===== src/rtl/alu_seq.sv =====
// alu_seq: handshaked ALU; 1-cycle logic/arith/shift, iterative mul and div/rem.
// Define ALU_SEQ_DIV_EN to build the divider; otherwise div/rem are illegal opcodes.
module alu_seq #(
  parameter int WIDTH = 32,
  localparam int SHW = $clog2(WIDTH)
) (
  input  logic             clk,
  input  logic             reset,
  input  logic             in_valid,
  output logic             in_ready,
  input  logic [WIDTH-1:0] in1,
  input  logic [WIDTH-1:0] in2,
  input  logic [3:0]       ALUControl,
  output logic             out_valid,
  input  logic             out_ready,
  output logic [WIDTH-1:0] res,
  output logic             zero,
  output logic             ovf,
  output logic             err,
  output logic             busy
);

  localparam int CW = $clog2(WIDTH + 1);
`ifdef ALU_SEQ_DIV_EN
  localparam int AW = WIDTH + 1;
`else
  localparam int AW = WIDTH;
`endif

  localparam logic [3:0] OP_AND  = 4'b0000;
  localparam logic [3:0] OP_OR   = 4'b0001;
  localparam logic [3:0] OP_ADD  = 4'b0010;
  localparam logic [3:0] OP_XOR  = 4'b0011;
  localparam logic [3:0] OP_SLL  = 4'b0100;
  localparam logic [3:0] OP_SRL  = 4'b0101;
  localparam logic [3:0] OP_SUB  = 4'b0110;
  localparam logic [3:0] OP_SLT  = 4'b0111;
  localparam logic [3:0] OP_SLTU = 4'b1000;
  localparam logic [3:0] OP_MUL  = 4'b1001;
  localparam logic [3:0] OP_NOR  = 4'b1100;
  localparam logic [3:0] OP_SRA  = 4'b1101;
`ifdef ALU_SEQ_DIV_EN
  localparam logic [3:0] OP_DIV  = 4'b1010;
  localparam logic [3:0] OP_REM  = 4'b1011;
`endif

  typedef enum logic [1:0] {
    IDLE = 2'd0,
    MUL  = 2'd1,
`ifdef ALU_SEQ_DIV_EN
    DIV  = 2'd2,
`endif
    DONE = 2'd3
  } state_e;

  state_e            state_q, state_d;
  logic [CW-1:0]     cnt_q, cnt_d;
  logic [AW-1:0]     a_q, a_d;
  logic [WIDTH-1:0]  b_q, b_d;
  logic [WIDTH-1:0]  c_q, c_d;
  logic [WIDTH-1:0]  res_q, res_d;
  logic              zero_q, zero_d;
  logic              ovf_q, ovf_d;
  logic              err_q, err_d;
  logic              ov_q, ov_d;

  logic [SHW-1:0]    sh;
  logic [WIDTH-1:0]  sum, dif, alu_r, mul_a, done_r;
  logic              alu_ovf, alu_err, is_mul, done_e;

`ifdef ALU_SEQ_DIV_EN
  logic              isdiv_q, isdiv_d;
  logic              isrem_q, isrem_d;
  logic              qneg_q, qneg_d;
  logic              rneg_q, rneg_d;
  logic              dz_q, dz_d;
  logic              is_div;
  logic [AW-1:0]     shl, sub, div_a;
  logic [WIDTH-1:0]  div_c;

  // Restoring step: sub[WIDTH] set means the trial subtraction went negative
  assign shl   = {a_q[WIDTH-1:0], c_q[WIDTH-1]};
  assign sub   = shl - {1'b0, b_q};
  assign div_a = sub[WIDTH] ? shl : sub;
  assign div_c = {c_q[WIDTH-2:0], ~sub[WIDTH]};
`endif

  assign sh    = in2[SHW-1:0];
  assign sum   = in1 + in2;
  assign dif   = in1 - in2;
  assign mul_a = a_q[WIDTH-1:0] + (c_q[0] ? b_q : '0);

  always_comb begin
    alu_r   = '0;
    alu_ovf = 1'b0;
    alu_err = 1'b0;
    is_mul  = 1'b0;
`ifdef ALU_SEQ_DIV_EN
    is_div  = 1'b0;
`endif
    unique case (ALUControl)
      OP_ADD: begin
        alu_r   = sum;
        alu_ovf = (in1[WIDTH-1] == in2[WIDTH-1]) && (sum[WIDTH-1] != in1[WIDTH-1]);
      end
      OP_SUB: begin
        alu_r   = dif;
        alu_ovf = (in1[WIDTH-1] != in2[WIDTH-1]) && (dif[WIDTH-1] != in1[WIDTH-1]);
      end
      OP_AND:  alu_r = in1 & in2;
      OP_OR:   alu_r = in1 | in2;
      OP_NOR:  alu_r = ~(in1 | in2);
      OP_XOR:  alu_r = in1 ^ in2;
      OP_SLT:  alu_r = {{(WIDTH-1){1'b0}}, ($signed(in1) < $signed(in2))};
      OP_SLTU: alu_r = {{(WIDTH-1){1'b0}}, (in1 < in2)};
      OP_SLL:  alu_r = in1 << sh;
      OP_SRL:  alu_r = in1 >> sh;
      OP_SRA:  alu_r = $signed(in1) >>> sh;
      OP_MUL:  is_mul = 1'b1;
`ifdef ALU_SEQ_DIV_EN
      OP_DIV, OP_REM: is_div = 1'b1;
`endif
      default: alu_err = 1'b1;
    endcase
  end

  always_comb begin
    state_d = state_q;
    cnt_d   = cnt_q;
    a_d     = a_q;
    b_d     = b_q;
    c_d     = c_q;
    res_d   = res_q;
    zero_d  = zero_q;
    ovf_d   = ovf_q;
    err_d   = err_q;
    ov_d    = ov_q && !out_ready;
    done_r  = mul_a;
    done_e  = 1'b0;
`ifdef ALU_SEQ_DIV_EN
    isdiv_d = isdiv_q;
    isrem_d = isrem_q;
    qneg_d  = qneg_q;
    rneg_d  = rneg_q;
    dz_d    = dz_q;
    // DONE retires the final step, so sign fix-up works on the step outputs
    if (isdiv_q) begin
      if (isrem_q)
        done_r = rneg_q ? -div_a[WIDTH-1:0] : div_a[WIDTH-1:0];
      else if (dz_q)
        done_r = '1;
      else
        done_r = qneg_q ? -div_c : div_c;
      done_e = dz_q;
    end
`endif
    unique case (state_q)
      IDLE: begin
        if (in_valid && in_ready) begin
          if (is_mul) begin
            state_d = MUL;
            cnt_d   = CW'(WIDTH);
            a_d     = '0;
            b_d     = in1;
            c_d     = in2;
`ifdef ALU_SEQ_DIV_EN
            isdiv_d = 1'b0;
`endif
          end
`ifdef ALU_SEQ_DIV_EN
          else if (is_div) begin
            state_d = DIV;
            cnt_d   = CW'(WIDTH);
            a_d     = '0;
            b_d     = in2[WIDTH-1] ? -in2 : in2;
            c_d     = in1[WIDTH-1] ? -in1 : in1;
            isdiv_d = 1'b1;
            isrem_d = (ALUControl == OP_REM);
            qneg_d  = in1[WIDTH-1] ^ in2[WIDTH-1];
            rneg_d  = in1[WIDTH-1];
            dz_d    = (in2 == '0);
          end
`endif
          else begin
            res_d  = alu_r;
            zero_d = (alu_r == '0);
            ovf_d  = alu_ovf;
            err_d  = alu_err;
            ov_d   = 1'b1;
          end
        end
      end
      MUL: begin
        a_d   = AW'(mul_a);
        b_d   = b_q << 1;
        c_d   = c_q >> 1;
        cnt_d = cnt_q - CW'(1);
        if (cnt_q == CW'(2)) state_d = DONE;
      end
`ifdef ALU_SEQ_DIV_EN
      DIV: begin
        a_d   = div_a;
        c_d   = div_c;
        cnt_d = cnt_q - CW'(1);
        if (cnt_q == CW'(2)) state_d = DONE;
      end
`endif
      DONE: begin
        res_d   = done_r;
        zero_d  = (done_r == '0);
        ovf_d   = 1'b0;
        err_d   = done_e;
        ov_d    = 1'b1;
        cnt_d   = '0;
        state_d = IDLE;
      end
      default: state_d = IDLE;
    endcase
  end

  always_ff @(posedge clk) begin
    if (reset) begin
      state_q <= IDLE;
      cnt_q   <= '0;
      a_q     <= '0;
      b_q     <= '0;
      c_q     <= '0;
      res_q   <= '0;
      zero_q  <= 1'b1;
      ovf_q   <= 1'b0;
      err_q   <= 1'b0;
      ov_q    <= 1'b0;
`ifdef ALU_SEQ_DIV_EN
      isdiv_q <= 1'b0;
      isrem_q <= 1'b0;
      qneg_q  <= 1'b0;
      rneg_q  <= 1'b0;
      dz_q    <= 1'b0;
`endif
    end else begin
      state_q <= state_d;
      cnt_q   <= cnt_d;
      a_q     <= a_d;
      b_q     <= b_d;
      c_q     <= c_d;
      res_q   <= res_d;
      zero_q  <= zero_d;
      ovf_q   <= ovf_d;
      err_q   <= err_d;
      ov_q    <= ov_d;
`ifdef ALU_SEQ_DIV_EN
      isdiv_q <= isdiv_d;
      isrem_q <= isrem_d;
      qneg_q  <= qneg_d;
      rneg_q  <= rneg_d;
      dz_q    <= dz_d;
`endif
    end
  end

  assign in_ready  = (state_q == IDLE) && (!ov_q || out_ready);
  assign out_valid = ov_q;
  assign res       = res_q;
  assign zero      = zero_q;
  assign ovf       = ovf_q;
  assign err       = err_q;
  assign busy      = (state_q != IDLE);

endmodule


===== config.mk =====
export PLATFORM = ihp-sg13g2
export DESIGN_NAME = alu_seq
export DESIGN_NICKNAME = d
export VERILOG_FILES = /design/src/rtl/alu_seq.sv
export SDC_FILE = /design/constraint.sdc
export NUM_CORES = 1
export LEC_CHECK = 0
export ABC_AREA = 1
export BUFFER_PORTS_ARGS = -buffer_cell sg13g2_buf_4
export CORE_MARGIN = 17
export CORE_UTILIZATION = 35
export CTS_BUF_LIST = sg13g2_buf_16
export DETAILED_ROUTE_END_ITERATION = 12
export SYNTH_ARGS = -nofsm -noshare
export SYNTH_HDL_FRONTEND = slang
export SYNTH_SLANG_ARGS = --single-unit
export TNS_END_PERCENT = 50

===== constraint.sdc =====
create_clock -name clk -period 7.4 [get_ports clk]
set_input_delay 0.74 -clock clk [delete_from_list [all_inputs] [get_ports clk]]
set_output_delay 0.74 -clock clk [all_outputs]
set_load 0.005 [all_outputs]

After elaboration in Yosys (flattened, before gate mapping)
Index checks and enable logic that the tools add are counted.
- output and inout bits: 38
- word-level logic and storage cells: 102
- input bits: 72
- register bits: 140
- shifts and indexed selects: 3
- reductions and logical operators: 21
- equal/unequal tests: 22
- muxes and demuxes: 36
- $add $sub $neg: 4
- bitwise logic cells: 4
- order comparisons: 2
- operators with widths (operator ; count):
    $pmux W32 S11 ; 1
    $mux W32 ; 9
    $pmux W32 S2 ; 4
    $add A32 B32 Y32 ; 2
    $logic_not A32 Y1 ; 2
    $lt A32 B32 Y1 ; 2
    $and A32 B32 Y32 ; 1
    $not A32 Y32 ; 1
    $or A32 B32 Y32 ; 1
    $shl A32 B5 Y32 ; 1
    $shr A32 B5 Y32 ; 1
    $sshr A32 B5 Y32 ; 1
    $sub A32 B32 Y32 ; 1
    $xor A32 B32 Y32 ; 1
    $pmux W6 S3 ; 1
    $eq A4 B3 Y1 const B ; 4
    $eq A4 B4 Y1 const B ; 4
    $mux W6 ; 2
    $reduce_and A3 Y1 ; 4
    $reduce_or A12 Y1 ; 1
    $mux W1 ; 10
    $pmux W1 S2 ; 5
    $eq A4 B2 Y1 const B ; 2
    $ne A2 B2 Y1 const B ; 4
    other kinds (16) ; 27

Longest topological paths before layout
Gate-level depths: netlist of the first run.
- word-level depth: 7
- depth in mapped cells: 51
- gate-level depth less buffers: 50

Worst setup path after synthesis of the first run
No wires, ideal clock.
- path kind: input to register
- start point: input port in2[0]
- end point: register zero_q, in the netlist zero
- setup slack: 4003 ps
- arrival: 3281 ps
- required time: 7283 ps
- path buffers: 4
- cell stages on the path: 35
- library setup time: 117 ps
- path through: buf_16 -> inv_4 -> buf_1 -> buf_1 -> buf_1 -> a21oi_1 -> mux2_1 -> o21ai_1 -> a221oi_1 -> nor2_1 -> nor2_1 -> o21ai_1 -> nor2_1 -> nand3_1 -> nor4_1 -> nand3_1 -> nor2_1 -> nand3_1 -> nor3_1 -> nand3_1 -> nor2_1 -> nand2b_1 -> nor2_1 -> nand2_1 -> nor2_1 -> nand2_1 -> nor2_1 -> nand2_1 -> nor2_1 -> nand3_1 -> nor2_1 -> nand2_1 -> nand2_2 -> nand2_2 -> nand2_2
- word-level cells in the longest chain between the ends: 7
- elaborated cells on any way between the ends: 16
- those cells by class: 2 x add/sub; 2 x order compare; 3 x shift; 4 x mux; 4 x bitwise; 1 x reduce/logical
- RTL lines (what ; line ; source):
    start, declared ; 12 ; input logic [WIDTH-1:0] in2,
    parallel branches: the longest is 2 deep, another holds $sub A32 B32 Y32 ; -- ;
    $pmux W32 S11 * ; 101 ; unique case (ALUControl)
    $logic_not A32 Y1 * ; 186 ; zero_d = (alu_r == '0);
    $mux W1 * ; 160 ; if (is_mul) begin
    $mux W1 * ; 159 ; if (in_valid && in_ready) begin
    $pmux W1 S2 * ; 157 ; unique case (state_q)
    end signal, assigned ; 247 ; zero_q <= zero_d;
    end, declared ; 62 ; logic zero_q, zero_d;
Every way passes the cells marked *. The select of a mux whose other input is x is not followed.
A chain may end at the register's enable or synchronous reset.

Worst setup path after layout of the first run
- start point: input port in2[1]
- end point: register zero_q, in the netlist zero
Same word-level chain as after synthesis.

==> results of run 1 <==
layout by cell type (no fill, tap or decap), drive strengths merged, types with 4 or more instances in the layout:
| master | Yosys | routed |
|---|---|---|
| nand2 | 515 | 515 |
| a21oi | 367 | 367 |
| buf | 194 | 343 |
| nor2 | 339 | 339 |
| inv | 307 | 319 |
| o21ai | 256 | 256 |
| dfrbpq | 140 | 140 |
| tiehi | 1 | 140 |
| nand3 | 118 | 118 |
| nor3 | 60 | 60 |
| a22oi | 46 | 46 |
| nand2b | 43 | 43 |
| nor2b | 39 | 39 |
| a221oi | 34 | 34 |
| xnor2 | 26 | 26 |
| mux2 | 24 | 24 |
| a21o | 19 | 19 |
| nand4 | 16 | 16 |
| nor4 | 15 | 15 |
| xor2 | 13 | 13 |
| and2 | 11 | 11 |
| and3 | 10 | 10 |
| nand3b | 4 | 4 |
where the power goes:
group | internal, W | switching [W] | total [W]
combinational | 0.000148 | 0.000295 | 0.000443
sequential | 0.00107 | 0.0000173 | 0.00108
clock | 0.000963 | 0.000342 | 0.00131
metal layers:
metal / routed length [um] / up-vias
Metal1: - / 9060
Metal2: 39600 / 8601
Metal3: 35700 / 903
Metal4: 7790 / 35
Metal5: 345 / -
state kept, by name (all words and copies together) (netlist names):
| signal | flops |
|---|---|
| a_q | 32 |
| b_q | 32 |
| c_q | 32 |
| cnt_q | 6 |
| err | 1 |
| out_valid | 1 |
| ovf | 1 |
| res | 32 |
| state_q | 2 |
| zero | 1 |
logic make-up after synthesis:
family	share of synthesized area (%)
and+or+nand+nor	33.7
muxes	1.53
AOI/OAI and AO/OA	24.3
xor gates and xnor gates	2.00
other	0.0256
buffers and inverters	14.3
DFF	24.2
critical path, delay by kind of cell:
family,cells,cell delay [ps]
AND/OR/NAND/NOR,27,2510
buffers and inverters,6,910
AO/OA/AOI/OAI,2,230
cell type report:
class / count / area [um^2] / share of cell area, %
clock buffer: 49 / 2220 / 6.88
clock inverter: 12 / 65.3 / 0.202
inverter: 307 / 1750 / 5.42
multi-input combinational: 1957 / 17500 / 54.1
sequential: 140 / 6860 / 21.2
tie: 140 / 1020 / 3.15
timing repair buffer: 294 / 2920 / 9.06
final timing paths:
path / end
worst max register to register: zero$_SDFFE_PP1P_
worst min register to register: state_q[1]$_SDFFE_PP0P_
worst max-delay path: zero$_SDFFE_PP1P_
worst min-delay path: state_q[1]$_SDFFE_PP0P_
through the flow:
stage	utilization (%)	setup slack, ps
finish	40.6	3170
detailed placement	37.7	2910
floorplan	-	4000
global route	40.6	2830
CTS	40.6	3230
global placement	37.7	2930
==> qor.csv, run 1 <==
metric;value;unit
dieHeight;319;um
clkTransAtPathRegs;20;ps
arrival;4390;ps
ys_ff_latch;140;
skew;5.91;ps
antennaDiodeCount;0;
grt_util_metal2;25.6;%
dieWidth;319;um
detailroute.via_count;18599;
fin_crit_sh;57.2;%
coreArea;79500;um^2
grt_overflow;0;
grt_pass1_wl;124000;um
r2r.worst_path.cells;40;
clock-root-buffer;buf_16;
worstPathMaxFanout;8;
dpl.cell_count;2838;
cp_common_cell;nand2_1;
final_cells;2899;
violations;fanout limit;
setup_viol_count_final;0;
start_util;35.7;%
max_freq;236;MHz
startpoint;in2[1];
synth_common_cells;441 x nand2_1, 364 x a21oi_1, 320 x nor2_1;
clkLatencyLatePin;290;ps
crit_required;7560;ps
stdcell_area;32300;um^2
holdWs;288;ps
clock_sinks;140;
worst_pin_slew;574;ps
ys_types;36;
cts_buffer_depth;3;
cp-start-kind;input pin;
crit_type;input pin to flop;
syn_inst;2599;
nets;2961;
hp-class;flop to flop;
drv_fanout;1;
powerDensity;87.8;nW/um^2
yosysMostFrequentCell;nand2_1;
track_usage;10.5;%
synth_seq_area_share;24.2;%
synth_area;28400;um^2
whs_path_depth;1;
maxSlewViolCount;0;
ir_worst_vdd;3210;uV
cts_hold_buf;0;
synthFlopType;dfrbpq_1;
status;finished with violations;
drt_first_iter_violations;1547;
yosys.area.top_type;dfrbpq_1;
busiest_layer;Metal2;
cts_resized;0;
grt_max_degree;17;
tapCellCount;0;
synth_top_area_share;24.2;%
dieArea;102000;um^2
grt_antenna_before_repair;0;
worst_path_max_delay_cell;nand4_1;
grt_setup_unrepaired;no;
vias_per_cell;6.42;
drt-wirelength-per-cell;28.8;um
max_cap_viol_count;0;
use_metal3;16.3;%
cts_tree;built;
hpwl;70000;um
fillers;5325;
power;0.00283;W
first_global_vias;17473;
drive_gt1_share;9.87;%
final.setup.tns;0;ps
first_pass_iters;5;
ioPinCount;110;
r2r_start;c_q[0]$_SDFFE_PP0P_;
hp-start;cnt_q[4]$_SDFFE_PP0P_;
gp_congestion;0.559;
postCtsSetupRepairBufs;0;
max_stage_delay;350;ps
reg2reg_slack;3760;ps
htreeDepth;5;
yosysWarnings;1;
finalHoldViolCount;0;
slew-limit-headroom;77.1;%
antenna_left;0;
min_period;4230;ps
cts_made_buffers;49;
metal4_usage;1.16;%
placed_cell_area;30000;um^2
avgSynthCellArea;10.9;um^2
area_delta_synth_final;13.8;%
port_buffers;109;
p_leak;3070;nW
endpoint_kind;flop;
std_cell_rows;74;
finalWirelength;83500;um
synth_area_leaders;dfrbpq_1 24%, a21oi_1 12%, nand2_1 11%;
drc;0;
No activity file was read; power rests on OpenSTA's default activity.
==> run 2: changes to the inputs <==
ABC_AREA = 0   (was 1)
clock period = 4.1 ns   (was 7.4 ns; I/O delays follow)
==> run 2 against run 1 <==
  * The flow still finishes with violations (fanout limit)
  * Setup slack worse by 2800 ps
  * Synthesized cell count increased by 9.2%
  * Critical path depth is 14 lower
  * Sequential share of layout area down 3.2 points
  * Synthesized area is 21% higher
  * Die area up 19%
  * First-iteration DRC count rose by 11%
  * Worst hold slack worse by 11 ps
  * Power up 90%
  * Highest routed layer unchanged
==> qor.csv, run 2 <==
metric;value;unit;change
status;finished with violations;;
violations;fanout limit;;
max_stage_delay;310;ps;-40 ps
first_global_vias;20557;;+18%
dieArea;121000;um^2;+19%
worstPathMaxFanout;8;;unchanged
synth_compound_area_share;22.7;%;-1.7 points
syn_inst;2837;;+9.2%
min_period;3760;ps;
final_cell_mix;333 x a21oi_1, 328 x nand2_1, 311 x nor2_1, 308 x buf_1, 209 x o21ai_1;;
cts_made_buffers;49;;unchanged
placed_cell_area;35800;um^2;+19%
crit_type;input pin to flop;;
clock-root-buffer;buf_16;;
grt_setup_unrepaired;no;;
dieHeight;348;um;+9.1%
finalHoldViolCount;0;;unchanged
endpoint_kind;flop;;
p_leak;3830;nW;+25%
arrival;3910;ps;-480 ps
fin_crit_sh;91.6;%;
cp-start-kind;input pin;;
yosysWarnings;1;;unchanged
slew-limit-headroom;70.9;%;-6.2 points
stdcell_area;38100;um^2;+18%
std_cell_rows;82;;+11%
htreeDepth;5;;unchanged
cp_common_cell;and4_1;;
clock_sinks;140;;unchanged
cts_resized;0;;unchanged
setup_viol_count_final;0;;unchanged
yosys.area.top_type;dfrbpq_1;;
synth_seq_area_share;19.9;%;-4.3 points
ys_types;40;;+11%
synthMuxAreaShare;12.3;%;+11 points
wl_metal3;46500;um;+30%
drive_gt1_share;6.74;%;-3.1 points
reg2reg_slack;700;ps;-3060 ps
area_delta_synth_final;10.6;%;
nets;3131;;+5.7%
synth_top_area_share;19.9;%;-4.3 points
synth_common_cells;333 x a21oi_1, 328 x nand2_1, 311 x nor2_1;;
max_cap_viol_count;0;;unchanged
gp_congestion;0.567;;+1.4%
cts_tree;built;;
synthFlopType;dfrbpq_1;;
grt_overflow;0;;unchanged
grt_antenna_before_repair;0;;unchanged
drv_fanout;1;;unchanged
synth_area_leaders;dfrbpq_1 20%, a21oi_1 8.8%, nand2_1 6.9%;;
topRoutingLayerUsed;Metal5;;
maxSlewViolCount;0;;unchanged
utilization;39.3;%;-1.4 points
final.setup.tns;0;ps;unchanged
drt_first_iter_violations;1721;;+11%
vias_per_cell;6.95;;+8.3%
clkLatencyLatePin;300;ps;about the same
powerDensity;141;nW/um^2;+61%
skew;15.6;ps;+9.65 ps
synth_area;34400;um^2;+21%
postCtsSetupRepairBufs;0;;unchanged
coreArea;97000;um^2;+22%
start_util;35.5;%;-0.19 points
drt-wirelength-per-cell;32.9;um;+14%
first_pass_iters;5;;unchanged
antennaDiodeCount;0;;unchanged
cts_hold_buf;0;;unchanged
worst-path-buf-inv;5;;-1
synth-xor-area-share;4.05;%;+2.1 points
ys_ff_latch;140;;unchanged
yosysMostFrequentCell;a21oi_1;;
port_buffers;109;;unchanged
worst_path_max_delay_cell;mux4_1;;
hp-class;input pin to flop;;
power;0.00538;W;+90%
avgSynthCellArea;12.1;um^2;+11%
grt_max_degree;17;;unchanged
wl_metal2;46500;um;+17%
crit_family;simple AND/OR/NAND/NOR gates;;
dr_wl_metal4;7480;um;-4.1%
drc;0;;unchanged
crit_chain;buf_4, buf_2, buf_2, buf_1, buf_1, mux4_1, mux2_1, nand2_1, a21oi_1, nor2_1, a22oi_1, a221oi_1, o21ai_1, a21oi_1, nand4_1, nor4_1, and4_1, and4_1, and4_1, nand4_1, o21ai_1;;
dieWidth;348;um;+9.1%
clkTransAtPathRegs;20;ps;about the same
detailroute.via_count;21320;;+15%
ioPinCount;110;;unchanged
finalWirelength;101000;um;+21%
grt_pass1_wl;148000;um;+19%
synth_comb_area_leader;simple AND/OR/NAND/NOR gates;;
crit_required;4260;ps;-3300 ps
cts_buffer_depth;3;;unchanged
track_usage;10.5;%;+0.016 points
hpwl;83100;um;+19%
max_freq;266;MHz;
final_common_cell;a21oi_1;;
worst_pin_slew;729;ps;+155 ps
ir_worst_vdd;6210;uV;+93%
synth-simple-area-share;29.1;%;-4.5 points
antenna_left;0;;unchanged
tapCellCount;0;;unchanged
fillers;6412;;+20%
## run 2: cell types whose count changed in the layout (fill, tap and decap cells not counted), moves of 55 or more
cell / delta
inv_1: -200
buf_1: +123
nand2_1: -113
mux2_1: +87
nand2_2: -72
mux4_1: +58
and2_1: +55
## run 2: logic make-up after synthesis
logic type,Yosys count
and+or+nand+nor,1171
AOI/OAI and AO/OA,771
buffers and inverters,489
muxes,169
DFF,140
xor gates and xnor gates,96
other,1
## run 2: final cells by class
cell class,count,area [um^2],share of cell area [%]
Inverter,84,466,1.22
Clock inverter,12,65.3,0.171
Clock buffer,49,2220,5.84
Multi-Input combinational cell,2207,23500,61.6
Tie cell,140,1020,2.67
Timing Repair Buffer,437,4000,10.5
Sequential cell,140,6860,18.0
## run 2: power breakdown
part / internal, W / switching, W
clock: 0.00174 / 0.000631
combinational: 0.000423 / 0.000651
sequential: 0.00191 / 0.0000245
total: 0.00407 / 0.00131
## run 2: final timing paths
kind,startpoint,endpoint,depth (start not counted)
min reg2reg,c_q[13]$_SDFFE_PP0P_,c_q[13]$_SDFFE_PP0P_,2
max,in2[0],zero$_SDFFE_PP1P_,21
max reg2reg,c_q[0]$_SDFFE_PP0P_,zero$_SDFFE_PP1P_,17
min,reset,out_valid$_SDFF_PP0_,2
## run 2: layer usage
metal	track usage, %	vias to the layer above
Metal1	-	10321
Metal2	24.9	9983
Metal3	17.6	989
Metal4	0.261	27
Metal5	0.0533	-
## run 2: through the flow
stage,cells,hold slack (ps),worst slack [ps]
after detailed placement,3008,298,155
after floorplan,2976,282,1030
final,3069,277,344
after CTS,3069,238,471
after global placement,3007,294,309
after global routing,3069,232,160
==> run 3: changes to the inputs <==
CORE_MARGIN = 20   (was 17)
PLACE_DENSITY = 0.49   (was default)
SLEW_MARGIN = 20   (was default)
==> run 3 against run 2 <==
  * The run still ends with fanout limit unresolved
  * Register-to-register slack about the same
  * Critical path depth down 2
  * Sequential share of layout area about the same
  * Combinational power hardly changed
  * Largest power group unchanged
  * Highest routed layer unchanged
==> qor.csv, run 3 (synthesis gave the netlist of run 2 again) <==
metric;value;unit;change
antenna_left;0;;unchanged
grt_overflow;0;;unchanged
tapCellCount;0;;unchanged
cts_made_buffers;49;;unchanged
r2r.worst_path.cells;15;;-2
max_stage_delay;280;ps;-30 ps
grt_setup_unrepaired;no;;
cp.depth;19;;-9.5%
p_leak;3830;nW;about the same
ir_worst_vdd;4960;uV;-20%
status;finished with violations;;
clock-root-buffer;buf_16;;
setup_viol_count_final;0;;unchanged
crit_family;simple AND/OR/NAND/NOR gates;;
area_delta_synth_final;10.7;%;about the same
whs_path_depth;2;;unchanged
dieHeight;354;um;+1.7%
postCtsSetupRepairBufs;0;;unchanged
worst_path_max_delay_cell;nor4_1;;
skew;9.95;ps;-5.61 ps
dieArea;125000;um^2;+3.5%
cts_buffer_depth;3;;unchanged
start_util;35.4;%;-0.054 points
cts_resized;0;;unchanged
clock_sinks;140;;unchanged
drt_first_iter_violations;1559;;-9.4%
first_global_vias;20798;;+1.2%
finalWirelength;109000;um;+7.8%
fillers;6483;;+1.1%
cp-start-kind;input pin;;
drt-wirelength-per-cell;35.4;um;+7.7%
gp_congestion;0.583;;+2.9%
grt_max_degree;17;;unchanged
detailroute.via_count;21222;;-0.46%
maxSlewViolCount;0;;unchanged
min_period;3670;ps;-86.2 ps
crit_chain;buf_4, buf_1, buf_2, buf_2, a21oi_1, mux4_1, mux2_1, a21o_1, a221oi_1, and4_1, nand4_1, nor4_1, nand4_1, nor4_1, and4_1, and4_1, and4_1, nand4_1, o21ai_1;;
worst_pin_slew;918;ps;+189 ps
antennaDiodeCount;0;;unchanged
grt_pass1_wl;159000;um;+7.3%
final.setup.tns;0;ps;unchanged
crit_type;input pin to flop;;
utilization;39.2;%;about the same
first_pass_iters;5;;unchanged
hp-class;input pin to flop;;
max_freq;272;MHz;+2.3%
powerDensity;142;nW/um^2;+0.67%
fin_crit_sh;89.5;%;-2.1 points
clkLatencyLatePin;300;ps;about the same
ioPinCount;110;;unchanged
cts_tree;built;;
endpoint_kind;flop;;
final_cell_mix;333 x a21oi_1, 328 x nand2_1, 315 x buf_1, 311 x nor2_1, 209 x o21ai_1;;
clkTransAtPathRegs;20;ps;about the same
arrival;3830;ps;-80 ps
finalHoldViolCount;0;;unchanged
nets;3134;;+0.096%
vias_per_cell;6.91;;-0.56%
violations;fanout limit;;
drive_gt1_share;6.61;%;-0.14 points
track_usage;11.0;%;+0.46 points
grt_antenna_before_repair;0;;unchanged
stdcell_area;38100;um^2;about the same
port_buffers;109;;unchanged
std_cell_rows;82;;unchanged
drv_fanout;1;;unchanged
coreArea;97200;um^2;+0.15%
hpwl;90200;um;+8.6%
slew-limit-headroom;63.4;%;-7.5 points
worst-path-buf-inv;4;;-1
worstPathMaxFanout;8;;unchanged
max_cap_viol_count;0;;unchanged
final_common_cell;a21oi_1;;
htreeDepth;5;;unchanged
placed_cell_area;35800;um^2;about the same
drc;0;;unchanged
dieWidth;354;um;+1.7%
cp_common_cell;and4_1;;
crit_required;4260;ps;about the same
cts_hold_buf;0;;unchanged
[run 3: changes by cell type in the layout (fill, tap and decap cells not counted), sizes merged]
cell,previous run,this run
buf,486,489
[run 3: power by group]
part,internal [W],switching (W),total (W)
logic,0.000424,0.000665,0.00109
clock network,0.00174,0.000650,0.00239
registers,0.00191,0.0000302,0.00194
total,0.00407,0.00134,0.00542
[run 3: path summary, 6_finish.rpt]
kind | endpoint | slack [ps] | from
worst max-delay path | zero$_SDFFE_PP1P_ | 430 | in2[0]
worst min-delay path | a_q[31]$_SDFFE_PP0P_ | 290 | reset
worst max register to register | zero$_SDFFE_PP1P_ | 710 | c_q[0]$_SDFFE_PP0P_
worst min register to register | c_q[13]$_SDFFE_PP0P_ | 300 | c_q[13]$_SDFFE_PP0P_
[run 3: per-stage QoR]
stage | hold slack (ps) | power, W | cells | setup slack, ps
2_1_floorplan | 282 | 0.00269 | 2976 | 1030
3_3_place_gp | 296 | 0.00302 | 3011 | 159
6_report | 288 | 0.00542 | 3072 | 430
4_1_cts | 244 | 0.00542 | 3072 | 503
5_1_grt | 254 | 0.00560 | 3072 | 274
3_5_place_dp | 299 | 0.00302 | 3011 | 146
[run 3: final cells by class]
cell class                 instances  area [um^2]  area share, %
clock inverter                    12         65.3          0.171
clock buffer                      49         2220           5.83
sequential                       140         6860           18.0
multi-input combinational       2207        23500           61.5
timing repair buffer             440         4030           10.6
tie                              140         1020           2.67
inverter                          84          466           1.22
[run 3: layer usage]
layer,global-route usage (%),vias up,routed length [um]
Metal5,0,-,228
Metal1,-,10329,-
Metal4,0.510,26,6490
Metal3,18.9,873,51900
Metal2,25.2,9994,50100
